--- src/rtl/mc_control_fsm.sv ---
// mc_control_fsm: multicycle control unit for a 32-bit MIPS-subset datapath.
// Defining MC_CTRL_JAL_EN adds jal/jr support and widens reg_dst to 2 bits.
module mc_control_fsm #(
    parameter bit RESET_ILLEGAL = 1'b0
) (
    input  logic       clk,
    input  logic       reset,
    input  logic [5:0] op,
    input  logic [5:0] funct,
    input  logic       flag_z,
    input  logic       mem_ready,
    output logic       mem_req,
    output logic       mem_we,
    output logic       ir_write,
    output logic       pc_write,
    output logic [1:0] pc_src,
    output logic [1:0] alu_src_a,
    output logic [1:0] alu_src_b,
    output logic [4:0] alufn,
    output logic       sgnext,
    output logic       reg_write,
`ifdef MC_CTRL_JAL_EN
    output logic [1:0] reg_dst,
`else
    output logic       reg_dst,
`endif
    output logic       mem_to_reg,
    output logic       illegal,
    output logic       halted
);
`ifdef MC_CTRL_JAL_EN
    localparam int RDW = 2;
`else
    localparam int RDW = 1;
`endif
    localparam logic [4:0] FN_ADD  = 5'b00001;
    localparam logic [4:0] FN_SUB  = 5'b10001;
    localparam logic [4:0] FN_AND  = 5'b00000;
    localparam logic [4:0] FN_OR   = 5'b00100;
    localparam logic [4:0] FN_XOR  = 5'b01000;
    localparam logic [4:0] FN_NOR  = 5'b01100;
    localparam logic [4:0] FN_SLL  = 5'b00010;
    localparam logic [4:0] FN_SRL  = 5'b01010;
    localparam logic [4:0] FN_SRA  = 5'b01110;
    localparam logic [4:0] FN_SLT  = 5'b10011;
    localparam logic [4:0] FN_SLTU = 5'b10111;

    localparam logic [5:0] OP_RTYPE = 6'b000000;
    localparam logic [5:0] OP_J     = 6'b000010;
    localparam logic [5:0] OP_BEQ   = 6'b000100;
    localparam logic [5:0] OP_BNE   = 6'b000101;
    localparam logic [5:0] OP_LUI   = 6'b001111;
    localparam logic [5:0] OP_LW    = 6'b100011;
    localparam logic [5:0] OP_SW    = 6'b101011;
    localparam logic [5:0] F_SLL    = 6'b000000;
    localparam logic [5:0] F_SRL    = 6'b000010;
    localparam logic [5:0] F_SRA    = 6'b000011;
`ifdef MC_CTRL_JAL_EN
    localparam logic [5:0] OP_JAL   = 6'b000011;
    localparam logic [5:0] F_JR     = 6'b001000;
`endif

    typedef enum logic [3:0] {
        FETCH, DECODE, MEMADDR, MEMRD, MEMWB, MEMWR, EXEC_R, WB_R,
        EXEC_I, WB_I, BRANCH, JUMP, ILLEGAL, HALT, JAL, JR
    } state_t;

    state_t     state_q, state_d;
    logic       illegal_q;
    logic [4:0] r_fn, i_fn;
    logic       r_ok;

    // R-type ALU function; r_ok marks functs that run through EXEC_R
    always_comb begin
        r_ok = 1'b1;
        case (funct)
            6'b100000, 6'b100001: r_fn = FN_ADD;
            6'b100010, 6'b100011: r_fn = FN_SUB;
            6'b100100:            r_fn = FN_AND;
            6'b100101:            r_fn = FN_OR;
            6'b100110:            r_fn = FN_XOR;
            6'b100111:            r_fn = FN_NOR;
            6'b101010:            r_fn = FN_SLT;
            6'b101011:            r_fn = FN_SLTU;
            F_SLL:                r_fn = FN_SLL;
            F_SRL:                r_fn = FN_SRL;
            F_SRA:                r_fn = FN_SRA;
            default: begin
                r_fn = FN_ADD;
                r_ok = 1'b0;
            end
        endcase
    end

    // I-type ALU function, indexed by the low opcode bits of the 001xxx group
    always_comb begin
        case (op[2:0])
            3'd0, 3'd1: i_fn = FN_ADD;
            3'd2:       i_fn = FN_SLT;
            3'd3:       i_fn = FN_SLTU;
            3'd4:       i_fn = FN_AND;
            3'd5:       i_fn = FN_OR;
            3'd6:       i_fn = FN_XOR;
            default:    i_fn = FN_SLL;
        endcase
    end

    // Next-state selection
    always_comb begin
        state_d = state_q;
        case (state_q)
            FETCH:   state_d = mem_ready ? DECODE : FETCH;
            DECODE: begin
                if (op == OP_LW || op == OP_SW) state_d = MEMADDR;
                else if (op == OP_RTYPE && r_ok) state_d = EXEC_R;
                else if (op[5:3] == 3'b001) state_d = EXEC_I;
                else if (op == OP_BEQ || op == OP_BNE) state_d = BRANCH;
                else if (op == OP_J) state_d = JUMP;
`ifdef MC_CTRL_JAL_EN
                else if (op == OP_JAL) state_d = JAL;
                else if (op == OP_RTYPE && funct == F_JR) state_d = JR;
`endif
                else state_d = ILLEGAL;
            end
            MEMADDR: state_d = (op == OP_SW) ? MEMWR : MEMRD;
            MEMRD:   state_d = mem_ready ? MEMWB : MEMRD;
            MEMWR:   state_d = mem_ready ? FETCH : MEMWR;
            EXEC_R:  state_d = WB_R;
            EXEC_I:  state_d = WB_I;
            ILLEGAL: state_d = RESET_ILLEGAL ? HALT : FETCH;
            HALT:    state_d = HALT;
            default: state_d = FETCH;
        endcase
    end

    // State register and sticky illegal flag, set on entry to ILLEGAL
    always_ff @(posedge clk or posedge reset) begin
        if (reset) begin
            state_q   <= FETCH;
            illegal_q <= 1'b0;
        end else begin
            state_q   <= state_d;
            illegal_q <= illegal_q | (state_d == ILLEGAL);
        end
    end

    // Control word; reset forces the idle word so a pending request drops immediately
    always_comb begin
        mem_req    = 1'b0;
        mem_we     = 1'b0;
        ir_write   = 1'b0;
        pc_write   = 1'b0;
        pc_src     = 2'b00;
        alu_src_a  = 2'b00;
        alu_src_b  = 2'b00;
        alufn      = FN_ADD;
        sgnext     = 1'b0;
        reg_write  = 1'b0;
        reg_dst    = '0;
        mem_to_reg = 1'b0;
        halted     = 1'b0;
        case (state_q)
            FETCH: begin
                mem_req   = 1'b1;
                alu_src_b = 2'b01;
                ir_write  = mem_ready;
                pc_write  = mem_ready;
            end
            DECODE: begin
                alu_src_b = 2'b11;
                sgnext    = 1'b1;
            end
            EXEC_R: begin
                alu_src_a = (funct == F_SLL || funct == F_SRL || funct == F_SRA) ? 2'b10 : 2'b01;
                alufn     = r_fn;
            end
            WB_R: begin
                reg_write = 1'b1;
                reg_dst   = RDW'(1);
            end
            EXEC_I: begin
                alu_src_a = (op == OP_LUI) ? 2'b11 : 2'b01;
                alu_src_b = 2'b10;
                alufn     = i_fn;
                sgnext    = ~op[2];
            end
            WB_I: reg_write = 1'b1;
            MEMADDR: begin
                alu_src_a = 2'b01;
                alu_src_b = 2'b10;
                sgnext    = 1'b1;
            end
            MEMRD: mem_req = 1'b1;
            MEMWB: begin
                reg_write  = 1'b1;
                mem_to_reg = 1'b1;
            end
            MEMWR: begin
                mem_req = 1'b1;
                mem_we  = 1'b1;
            end
            BRANCH: begin
                alu_src_a = 2'b01;
                alufn     = FN_SUB;
                pc_src    = 2'b01;
                pc_write  = (op == OP_BNE) ? ~flag_z : flag_z;
            end
            JUMP: begin
                pc_write = 1'b1;
                pc_src   = 2'b10;
            end
            HALT: halted = 1'b1;
`ifdef MC_CTRL_JAL_EN
            JAL: begin
                pc_write  = 1'b1;
                pc_src    = 2'b10;
                reg_write = 1'b1;
                reg_dst   = RDW'(2);
            end
            JR: begin
                pc_write  = 1'b1;
                alu_src_a = 2'b01;
                alufn     = FN_OR;
            end
`endif
            default: ;
        endcase
        if (reset) begin
            mem_req    = 1'b0;
            mem_we     = 1'b0;
            ir_write   = 1'b0;
            pc_write   = 1'b0;
            pc_src     = 2'b00;
            alu_src_a  = 2'b00;
            alu_src_b  = 2'b00;
            alufn      = FN_ADD;
            sgnext     = 1'b0;
            reg_write  = 1'b0;
            reg_dst    = '0;
            mem_to_reg = 1'b0;
            halted     = 1'b0;
        end
    end

    assign illegal = illegal_q;

endmodule
--- config.mk ---
export PLATFORM = ihp-sg13g2
export DESIGN_NAME = mc_control_fsm
export DESIGN_NICKNAME = d
export VERILOG_FILES = /design/src/rtl/mc_control_fsm.sv
export SDC_FILE = /design/constraint.sdc
export NUM_CORES = 1
export LEC_CHECK = 0
export BUFFER_PORTS_ARGS = -buffer_cell sg13g2_buf_4
export CAP_MARGIN = 25
export CORE_MARGIN = 35
export CORE_UTILIZATION = 40
export DETAILED_ROUTE_END_ITERATION = 8
export PLACE_DENSITY = 0.65
export SETUP_SLACK_MARGIN = 0.4
export SLEW_MARGIN = 25
export SYNTH_ARGS = -nofsm -noshare
export SYNTH_HDL_FRONTEND = slang
export SYNTH_SLANG_ARGS = --single-unit
export TNS_END_PERCENT = 5
--- constraint.sdc ---
create_clock -name clk -period 1.2 [get_ports clk]
set_input_delay 0.06 -clock clk [delete_from_list [all_inputs] [get_ports clk]]
set_output_delay 0.06 -clock clk [all_outputs]
set_load 0.005 [all_outputs]
==> run metrics, run 1 <==
Rows 16; wl on Metal2 3.15 mm; nature of the critical path startpoint flop; max_cap viols 0; clock root buffer buf_2; Synth Instances ~150; vias per cell between 6 and 7; n_taps 0; Clock Power Share 7.2%; max-fanout violation count 0; core area approximately 3800 um2; max-slew violation count 0; non-filler cells, final roughly 200; via count between 1000 and 1500; global-route wire length before repair 8.14 mm; crit end category primary output; Tmin final between 1 and 1.5 ns; Setup-failing EPs final 0; initial antenna violation count 0; final hold violations 0; Final WS setup ~0.072 ns; power share of the combinational group 65.2%; ant diodes 0; Worst-path clk slew 0.05 ns; Yosys reg bits 5; synthesized area 1630 um2; Iteration-0 DRC Markers 82; share of Yosys cell area claimed by the top area cell type 15.1%; I/O pins 37; Final Skew 0.00633 ns; dpl cells between 150 and 200; Least-Margin Pin Slew 0.190 ns; Overall Global Routing Usage 4.01%; Detailed Route WL 5.63 mm; layout cell share with drive strength beyond 1 31.2%; Metal4 WL 222 um; # clock sinks 5; gpl congestion 0.491; Final Util 60.4%; Initial Utilization 42.5%; Crit Path Category flop to primary output; Worst VDD drop between 10 and 15 mV; Fin Setup TNS 0 ns; Metal3 wire len 2.25 mm; GRT overflow 0; Mapped Nets 162; area growth from synthesis to layout 42.3%; pin count of the biggest net entering global routing 9; DP Worst Slack 0.151 ns; internal power around 0.00084 W; Sw Ratio 40.1%; H-Tree Level Count 1; Die X around 130 um; Leak 108 nW; Slew HR 92.4%; vias in the first global route 1237; status completed; Antenna Nets Post-Route 0; Critical Path AT 1.07 ns; Max FO, Critical Path 7; DRC Markers 0; RSZ-0062 raised after global routing true; Port-buffer cells 36; Tcrit/Tclk final 94.0%; most common flop cell mapped by yosys dfrbpq_1; drt pass-1 iters 4; PwrDens 606 nW/um2; post-synth cell types 30; drt wl/cell 28.3 um; Seq/Total Area, Yosys between 10% and 20%; Clk Latency, worst-skew pair about 0.15 ns; worst min-delay path class input pin to flop; die area 17900 um2; Mapped Avg Cell Area 11.1 um2; CTS max path bufs 2; Switch Pwr 0.000562 W; final net count around 220; TritonCTS clock tree done; Flop pwr share 27.6%; Data required, critical path 1.14 ns; Synth area leaders dfrbpq_1 (15%), a21oi_1 (7.8%), nand3_1 (7.8%), o21ai_1 (6.7%), nor2_1 (5.8%); warnings from Yosys 1; DP Wirelength 4.52 mm; fmax approximately 890 MHz; Synth area leader dfrbpq_1; total CTS buffers 3; die height 134 um
-- cell usage after synthesis, types with 3 or more instances --
| cell type | count |
|---|---|
| nor4_1 | 4 |
| nor2b_2 | 3 |
| dfrbpq_1 | 5 |
| nor2b_1 | 6 |
| nand2b_1 | 6 |
| inv_1 | 8 |
| nor2_1 | 13 |
| a21oi_1 | 14 |
| and2_1 | 3 |
| nand3b_1 | 4 |
| xnor2_1 | 3 |
| nand4_1 | 3 |
| nor3_1 | 4 |
| or3_1 | 3 |
| a22oi_1 | 5 |
| nand3_1 | 14 |
| o21ai_1 | 12 |
| buf_2 | 4 |
| or2_1 | 6 |
| nand2_1 | 10 |
| and4_1 | 3 |
-- area by class of cell --
cell class / instances / area (um2)
inverters: 8 / 45.4
flip-flops and latches: 5 / 252
clock inverters: 1 / 5.44
multi-input cells: 126 / 1270
repair buffers: 56 / 713
fillers: 241 / 1520
clock buffers: 3 / 27.2
-- power groups by stage --
stage	registers [W]	logic, W	clock network (W)
2_1_floorplan	0.000346	0.000542	0
3_5_place_dp	0.000382	0.000786	0
6_report	0.000387	0.000915	0.000101
3_3_place_gp	0.000376	0.000783	0
5_1_grt	0.000397	0.000995	0.000108
4_1_cts	0.000385	0.000820	0.000102
-- layer usage --
metal / share of wire (%) / global-route usage [%] / vias to the layer above
Metal2: 56 / 10.3 / 586
Metal3: 40 / 6.04 / 42
Metal4: 3.9 / 0.226 / 0
Metal5: 0 / 0 / -
Metal1: - / - / 625
-- critical path: stages, from the launching register on --
cell and delay (ns):
dfrbpq_2 0.23, buf_1 0.13, xnor2_1 0.14, or2_1 0.15
o21ai_1 0.05, nor2b_1 0.12, buf_4 0.11
-- cell families after synthesis --
| logic type | after synthesis | synth area share (%) |
|---|---|---|
| buffers and inverters | 15 | 8.25 |
| xor gates and xnor gates | 4 | 3.57 |
| AOI/OAI and AO/OA | 33 | 19.4 |
| DFF | 5 | 15.1 |
| and+or+nand+nor | 89 | 53.7 |
-- final timing paths --
| path | startpoint | to | slack [ns] | depth (start not counted) |
|---|---|---|---|---|
| max | state_q[0] | sgnext | 0.07 | 6 |
| min | op[4] | state_q[1] | 0.20 | 4 |
| max reg2reg | state_q[1] | illegal | 0.19 | 6 |
| min reg2reg | illegal | illegal | 0.29 | 1 |
| max in group asynchronous | reset | illegal | 0.76 | 3 |
| min in group asynchronous | reset | state_q[1] | 0.21 | 2 |
-- sequential cells by signal, summed over array words and instances, names as in the netlist --
signal,flops
state_q,4
illegal,1
-- metrics by stage --
step | power (W) | hold slack [ns] | instance area (um2)
finish | 0.00140 | 0.199 | 2320
global route | 0.00150 | 0.212 | 2320
CTS | 0.00131 | 0.201 | 2230
detailed placement | 0.00117 | 0.285 | 2130
global placement | 0.00116 | 0.276 | 2130
floorplan | 0.000888 | 0.153 | 1630
-- placed cells by master (no fill, tap or decap), types with 8 or more instances in the layout --
master,instances
inv_1,8
nor2_1,13
buf_4,37
a21oi_1,14
nand2_1,10
nand3_1,14
o21ai_1,12
buf_1,14
-- repair_timing --
action | in CTS | in global routing
endpoints found under the setup margin | 25 | 25
pin swaps | 5 | 12
setup buffers | 8 | 3
resized for setup | 4 | 12
hold buffers | 0 | 0
Power figures use the tool's default switching activity.
==> run 2: changes to the inputs <==
- ABC_AREA: unset -> 1
- CORE_AREA: unset -> 35 35 98 101
- CORE_MARGIN: 35 -> unset
- CORE_UTILIZATION: 40 -> unset
- DIE_AREA: unset -> 0 0 133 136
- PLACE_DENSITY: 0.65 -> 0.61
- RECOVER_POWER: unset -> 25
- REMOVE_ABC_BUFFERS: unset -> 1
==> run metrics, run 2 <==
commonest non-fill, non-tap cell in the layout buf_4; Flop pwr share 32.7% (+5.1 points); max-slew violation count 0 (unchanged); cts hold-fix bufs 0 (unchanged); Final Skew 0.000878 ns (-0.00545 ns); pin count of the biggest net entering global routing 9 (unchanged); max_cap viols 0 (unchanged); vias per cell 5.37 (-15%); Rows 16 (unchanged); die area 18100 um2 (+1.1%); Post-synth top cells inv_1 (24), nor2_1 (23), nand2_1 (21), a21oi_1 (14), nand3_1 (14); DP Wirelength 3.96 mm (-12%); Filler Cell Count 242 (+0.41%); Die X 133 um (-0.59%); RSZ-0062 raised after global routing true; Setup-failing EPs final 0 (unchanged); Mapped Avg Cell Area 9.63 um2 (-14%); power share of the combinational group 58.6% (-6.6 points); Clk Latency, worst-skew pair 0.14 ns (about the same); max FFs per register 4 (unchanged); PwrDens 508 nW/um2 (-16%); Data required, critical path 1.14 ns (about the same); Synth area leaders dfrbpq_1 (18%), nor2_1 (12%), nand2_1 (11%), inv_1 (9.5%), a21oi_1 (9.2%); most common flop cell mapped by yosys dfrbpq_1; Iteration-0 DRC Markers 32 (-61%); die height 136 um (+1.7%); post-synth cell types 19 (-37%); synthesized area 1380 um2 (-15%); Crit Path Category flop to primary output; top-count cell post-synth inv_1; Clock Power Share 8.7% (+1.5 points); Worst-path clk slew 0.04 ns (about the same); DRC Markers 0 (unchanged); worst min-delay path class input pin to flop; Yosys reg bits 5 (unchanged); Max FO, Critical Path 6 (-1); Critical Path AT 1.02 ns (-0.05 ns); GRT overflow 0 (unchanged); # clock sinks 5 (unchanged); internal power 0.000637 W (-24%); warnings from Yosys 1 (unchanged); most frequent cells in the layout buf_4 (35), inv_1 (22), nand2_1 (18), nor2_1 (16), nand3_1 (14); ant diodes 0 (unchanged); global-route wire length before repair 6.84 mm (-16%); status completed; Tmin final 1.08 ns (-0.0446 ns); clock root buffer buf_2; Switch Pwr 0.000433 W (-23%); Synth Instances 143 (-2.1%); Least-Margin Pin Slew 0.168 ns (-0.0217 ns); nature of the critical path startpoint flop; Antenna Nets Post-Route 0 (unchanged); final hold violations 0 (unchanged); Top reg by flops state_q; Initial Utilization 36.2% (-6.3 points); I/O pins 37 (unchanged); crit end category primary output; Port-buffer cells 36 (unchanged); area growth from synthesis to layout 53.0%; n_taps 0 (unchanged); total CTS buffers 3 (unchanged); Fin Setup TNS 0 ns (unchanged); drt pass-1 iters 4 (unchanged); final net count 211 (-2.3%); CTS max path bufs 2 (unchanged); Leak 118 nW (+9.7%); Overall Global Routing Usage 3.37% (-0.64 points); Synth area leader dfrbpq_1; layout cell share with drive strength beyond 1 38.7% (+7.5 points); drt wl/cell 23.9 um (-15%); Worst VDD drop 2.48 mV (-77%); Sw Ratio 40.5% (+0.38 points); initial antenna violation count 0 (unchanged); share of Yosys cell area claimed by the top area cell type 17.8% (+2.7 points); fmax 923 MHz (+4.1%); vias in the first global route 1074 (-13%); Detailed Route WL 4.64 mm (-18%); gpl congestion 0.520 (+6.0%); TritonCTS clock tree done; via count 1042 (-17%); Tot Pwr 0.00107 W (-24%); Slew HR 93.3% (+0.86 points); max-fanout violation count 0 (unchanged); core area 3800 um2 (-0.76%); Tcrit/Tclk final 90.2% (-3.7 points); Seq/Total Area, Yosys 17.8% (+2.7 points); H-Tree Level Count 1 (unchanged)
run 2: cell count changes in the layout (fill, tap and decap cells not counted), moves of 5 or more:
| cell | change |
|---|---|
| nor2_2 | +9 |
| inv_1 | +14 |
| or2_1 | -6 |
| nand2_2 | +5 |
| a22oi_1 | -5 |
| nand2_1 | +8 |
run 2: through the flow:
stage	instance area [um2]	setup slack, ns	hold slack, ns	std cells	utilization [%]
finish	2110	0.117	0.188	194	55.4
detailed placement	1900	0.106	0.282	179	50.0
global route	2110	0.0502	0.194	194	55.4
global placement	1900	0.0725	0.279	179	50.0
floorplan	1370	0.365	0.145	142	-
CTS	1990	0.0839	0.180	189	52.4
run 2: worst max-delay path, cell delays in order (launching register included):
cell,delay (ns)
dfrbpq_2,0.21
inv_4,0.03
nor2_2,0.05
inv_2,0.03
nor3_2,0.10
buf_8,0.11
buf_1,0.08
o21ai_1,0.06
a21oi_1,0.08
buf_4,0.11
run 2: final timing paths:
| kind | from | to | slack, ns | depth (start not counted) |
|---|---|---|---|---|
| max reg2reg | state_q[1] | state_q[1] | 0.22 | 10 |
| max | state_q[1] | alufn[1] | 0.12 | 9 |
| min reg2reg | illegal | illegal | 0.28 | 2 |
| min in group asynchronous | reset | state_q[3] | 0.37 | 2 |
| min | mem_ready | state_q[2] | 0.19 | 3 |
| max in group asynchronous | reset | state_q[0] | 0.81 | 2 |
run 2: timing repair:
item	4_1_cts	5_1_grt
setup endpoints to repair	25	25
setup buffers	6	5
endpoints found under the hold margin	0	0
pin swaps	4	6
gates resized for setup	5	19
run 2: layout make-up:
class	count	area, um2	share of cell area [%]
repair buffers	48	628	29.8
flip-flops and latches	5	252	12.0
clock buffers	3	27.2	1.29
multi-input cells	108	1010	48.0
clock inverters	1	5.44	0.258
inverters	29	183	8.70
run 2: layer usage:
layer / GRT usage (%) / wire length (um)
Metal3: 6.23 / 2390
Metal5: 0 / 0
Metal4: 0 / 26
Metal2: 7.35 / 2220
run 2: power groups by stage:
stage          clock network (W)  logic [W]  registers [W]
3_5_place_dp                   0   0.000529       0.000334
3_3_place_gp                   0   0.000528       0.000334
4_1_cts                0.0000966   0.000551       0.000333
5_1_grt                 0.000107   0.000700       0.000353
6_report               0.0000930   0.000627       0.000350
2_1_floorplan                  0   0.000288       0.000325
run 2: cell families after synthesis:
| group | count (synthesis) | synth area share [%] |
|---|---|---|
| AND/OR/NAND/NOR | 86 | 54.8 |
| buffers and inverters | 30 | 12.9 |
| flip-flops | 5 | 17.8 |
| AO/OA/AOI/OAI | 22 | 14.5 |
==> run 3: changes to the inputs <==
- CELL_PAD_IN_SITES_DETAIL_PLACEMENT: unset -> 1
- CELL_PAD_IN_SITES_GLOBAL_PLACEMENT: unset -> 1
- CORE_AREA: 35 35 98 101 -> unset
- CORE_MARGIN: unset -> 35
- CORE_UTILIZATION: unset -> 34
- DIE_AREA: 0 0 133 136 -> unset
- PLACE_DENSITY: 0.61 -> 0.82
- TNS_END_PERCENT: 5 -> 10
- clock period: 1.2 -> 1 ns (I/O delays scaled with it)
==> run metrics, run 3 (synthesized netlist as in run 2, its figures left out) <==
GRT overflow 0 (unchanged); status complete, but fails checks; Detailed Route WL 5.40 mm (+16%); Crit Path Category flop to primary output; gpl congestion 0.502 (-3.4%); total CTS buffers 3 (unchanged); hold slack 0.153 ns (-0.0354 ns); Worst VDD drop 3.82 mV (+54%); area taken by multi-input logic gates 1060 um2 (+4.8%); non-filler cells, final 202 (+4.1%); # clock sinks 5 (unchanged); power share of the combinational group 64.1% (+5.5 points); final net count 219 (+3.8%); Flop pwr share 27.6% (-5.1 points); design area 2320 um2 (+10%); Filler Cell Count 303 (+25%); Tmin final 1.09 ns; max_cap viols 0 (unchanged); Port-buffer cells 36 (unchanged); pin count of the biggest net entering global routing 9 (unchanged); Setup-failing EPs final 13 (+13); Antenna Nets Post-Route 0 (unchanged); Max FO, Critical Path 6 (unchanged); CP bufs+invs 3 (-2); area growth from synthesis to layout 68.2%; dpl cells 188 (+5.0%); Least-Margin Pin Slew 0.236 ns (+0.0678 ns); final hold violations 0 (unchanged); via count 1128 (+8.3%); cts hold-fix bufs 0 (unchanged); worst-path cell chain inv_4 > nor3_2 > nand2_2 > inv_4 > nand4_1 > a21oi_1 > buf_4; initial antenna violation count 0 (unchanged); global-route wire length before repair 7.98 mm (+17%); reg2reg start state_q[1]; Switch Pwr 0.000613 W (+42%); n_taps 0 (unchanged); Overall Global Routing Usage 4.00% (+0.63 points); DP Wirelength 4.49 mm (+13%); Metal4 WL 153 um (+490%); Crit path max-delay family simple AND/OR/NAND/NOR gates; Slew HR 90.6% (-2.7 points); die height 134 um (-1.7%); Data required, critical path 0.95 ns (-0.19 ns); I/O pins 37 (unchanged); max-slew violation count 0 (unchanged); slowest stage delay, CP 0.23 ns (+0.02 ns); CTS max path bufs 2 (unchanged); worst min-delay path class input pin to flop; H-Tree Level Count 1 (unchanged); internal power 0.000879 W (+38%); drt pass-1 iters 4 (unchanged); DP Area 1980 um2 (+4.3%); die area 17900 um2 (-1.3%); layout cell share with drive strength beyond 1 49.5% (+11 points); DRC Markers 0 (unchanged); Hold Startpoint op[3]; Critical Path AT 1.04 ns (+0.02 ns); most used cell, CP inv_4; max FFs per register 4 (unchanged); Metal3 wire len 2.32 mm (-2.7%); RSZ-0062 raised after global routing true; drt wl/cell 26.7 um (+12%); Sw Ratio 41.1% (+0.61 points); wl on Metal2 2.92 mm (+31%); Final Skew 0.00446 ns (+0.00358 ns); Initial Utilization 35.9% (-0.27 points); Rows 16 (unchanged); clock root buffer buf_2; PwrDens 644 nW/um2 (+27%); commonest non-fill, non-tap cell in the layout buf_4; core area 3830 um2 (+0.76%); Final Util 60.5% (+5.1 points); Critical Path Start state_q[3]; Top reg by flops state_q; Final WS setup -0.0934 ns (-0.210 ns); Leak 88.0 nW (-26%); ant diodes 0 (unchanged); vias per cell 5.58 (+4.0%); TritonCTS clock tree done; Clk Latency, worst-skew pair 0.15 ns (about the same); Iteration-0 DRC Markers 39 (+22%); failing checks setup timing; max-fanout violation count 0 (unchanged); most frequent cells in the layout buf_4 (33), inv_1 (16), nand2_1 (16), nor2_1 (14), nand3_1 (14); Clock Power Share 8.3% (-0.4 points); Tcrit/Tclk final 109%; nature of the critical path startpoint flop; fmax 915 MHz; vias in the first global route 1193 (+11%); Crit-path slowest cell dfrbpq_2; Worst-path clk slew 0.04 ns (about the same); crit end category primary output; Register Area 252 um2 (unchanged); Die X 134 um (+0.48%)
[run 3: cell count changes in the layout (fill, tap and decap cells not counted), moves of 3 or more]
cell / before / now
a21oi_1: 13 / 10
a21oi_2: 1 / 4
inv_1: 22 / 16
inv_2: 5 / 9
buf_8: 1 / 7
buf_2: 4 / 9
[run 3: path summary, 6_finish.rpt]
path,to,slack [ns],cells past startpoint
max reg2reg,state_q[2],0.03,9
min,state_q[1],0.15,4
min in group asynchronous,state_q[3],0.27,2
max,alufn[3],-0.09,7
min reg2reg,illegal,0.29,2
max in group asynchronous,illegal,0.70,2
[run 3: layout make-up]
class	instances	area share (%)
Clock inverter	1	0.235
Clock buffer	3	1.17
Multi-Input combinational cell	108	45.7
Sequential cell	5	10.9
Timing Repair Buffer	56	33.3
Inverter	29	8.69
[run 3: metrics by stage]
step                TNS [ns]  total power, W  setup slack [ns]
floorplan                  0        0.000736             0.165
detailed placement         0         0.00108            0.0102
finish                -0.573         0.00149           -0.0934
global placement           0         0.00107            0.0399
global route           -1.60         0.00159            -0.177
CTS                   -0.469         0.00137           -0.0889
[run 3: power by group through the flow]
stage / clock, W / sequential (W) / combinational, W
6_report: 0.000124 / 0.000411 / 0.000957
5_1_grt: 0.000134 / 0.000416 / 0.00104
3_5_place_dp: 0 / 0.000397 / 0.000681
4_1_cts: 0.000115 / 0.000405 / 0.000853
3_3_place_gp: 0 / 0.000396 / 0.000670
2_1_floorplan: 0 / 0.000390 / 0.000346
[run 3: timing repair]
item | in CTS | in global routing
gates resized for setup | 41 | 14
setup endpoints to repair | 25 | 25
pin swaps | 7 | 11
cloned | 0 | 0
setup buffers | 7 | 3
[run 3: layer usage]
layer	up-vias	global-route usage [%]	part of all wire, %
Metal5	-	0	0
Metal3	21	6.12	43
Metal4	0	0.0754	2.8
Metal2	522	10.3	54
Metal1	585	-	-
[run 3: worst min-delay path, delay by kind of cell]
| family | cells | cell delay (ns) |
|---|---|---|
| buffers and inverters | 1 | 0.07 |
| AND/OR/NAND/NOR | 2 | 0.06 |
| AO/OA/AOI/OAI | 1 | 0.07 |
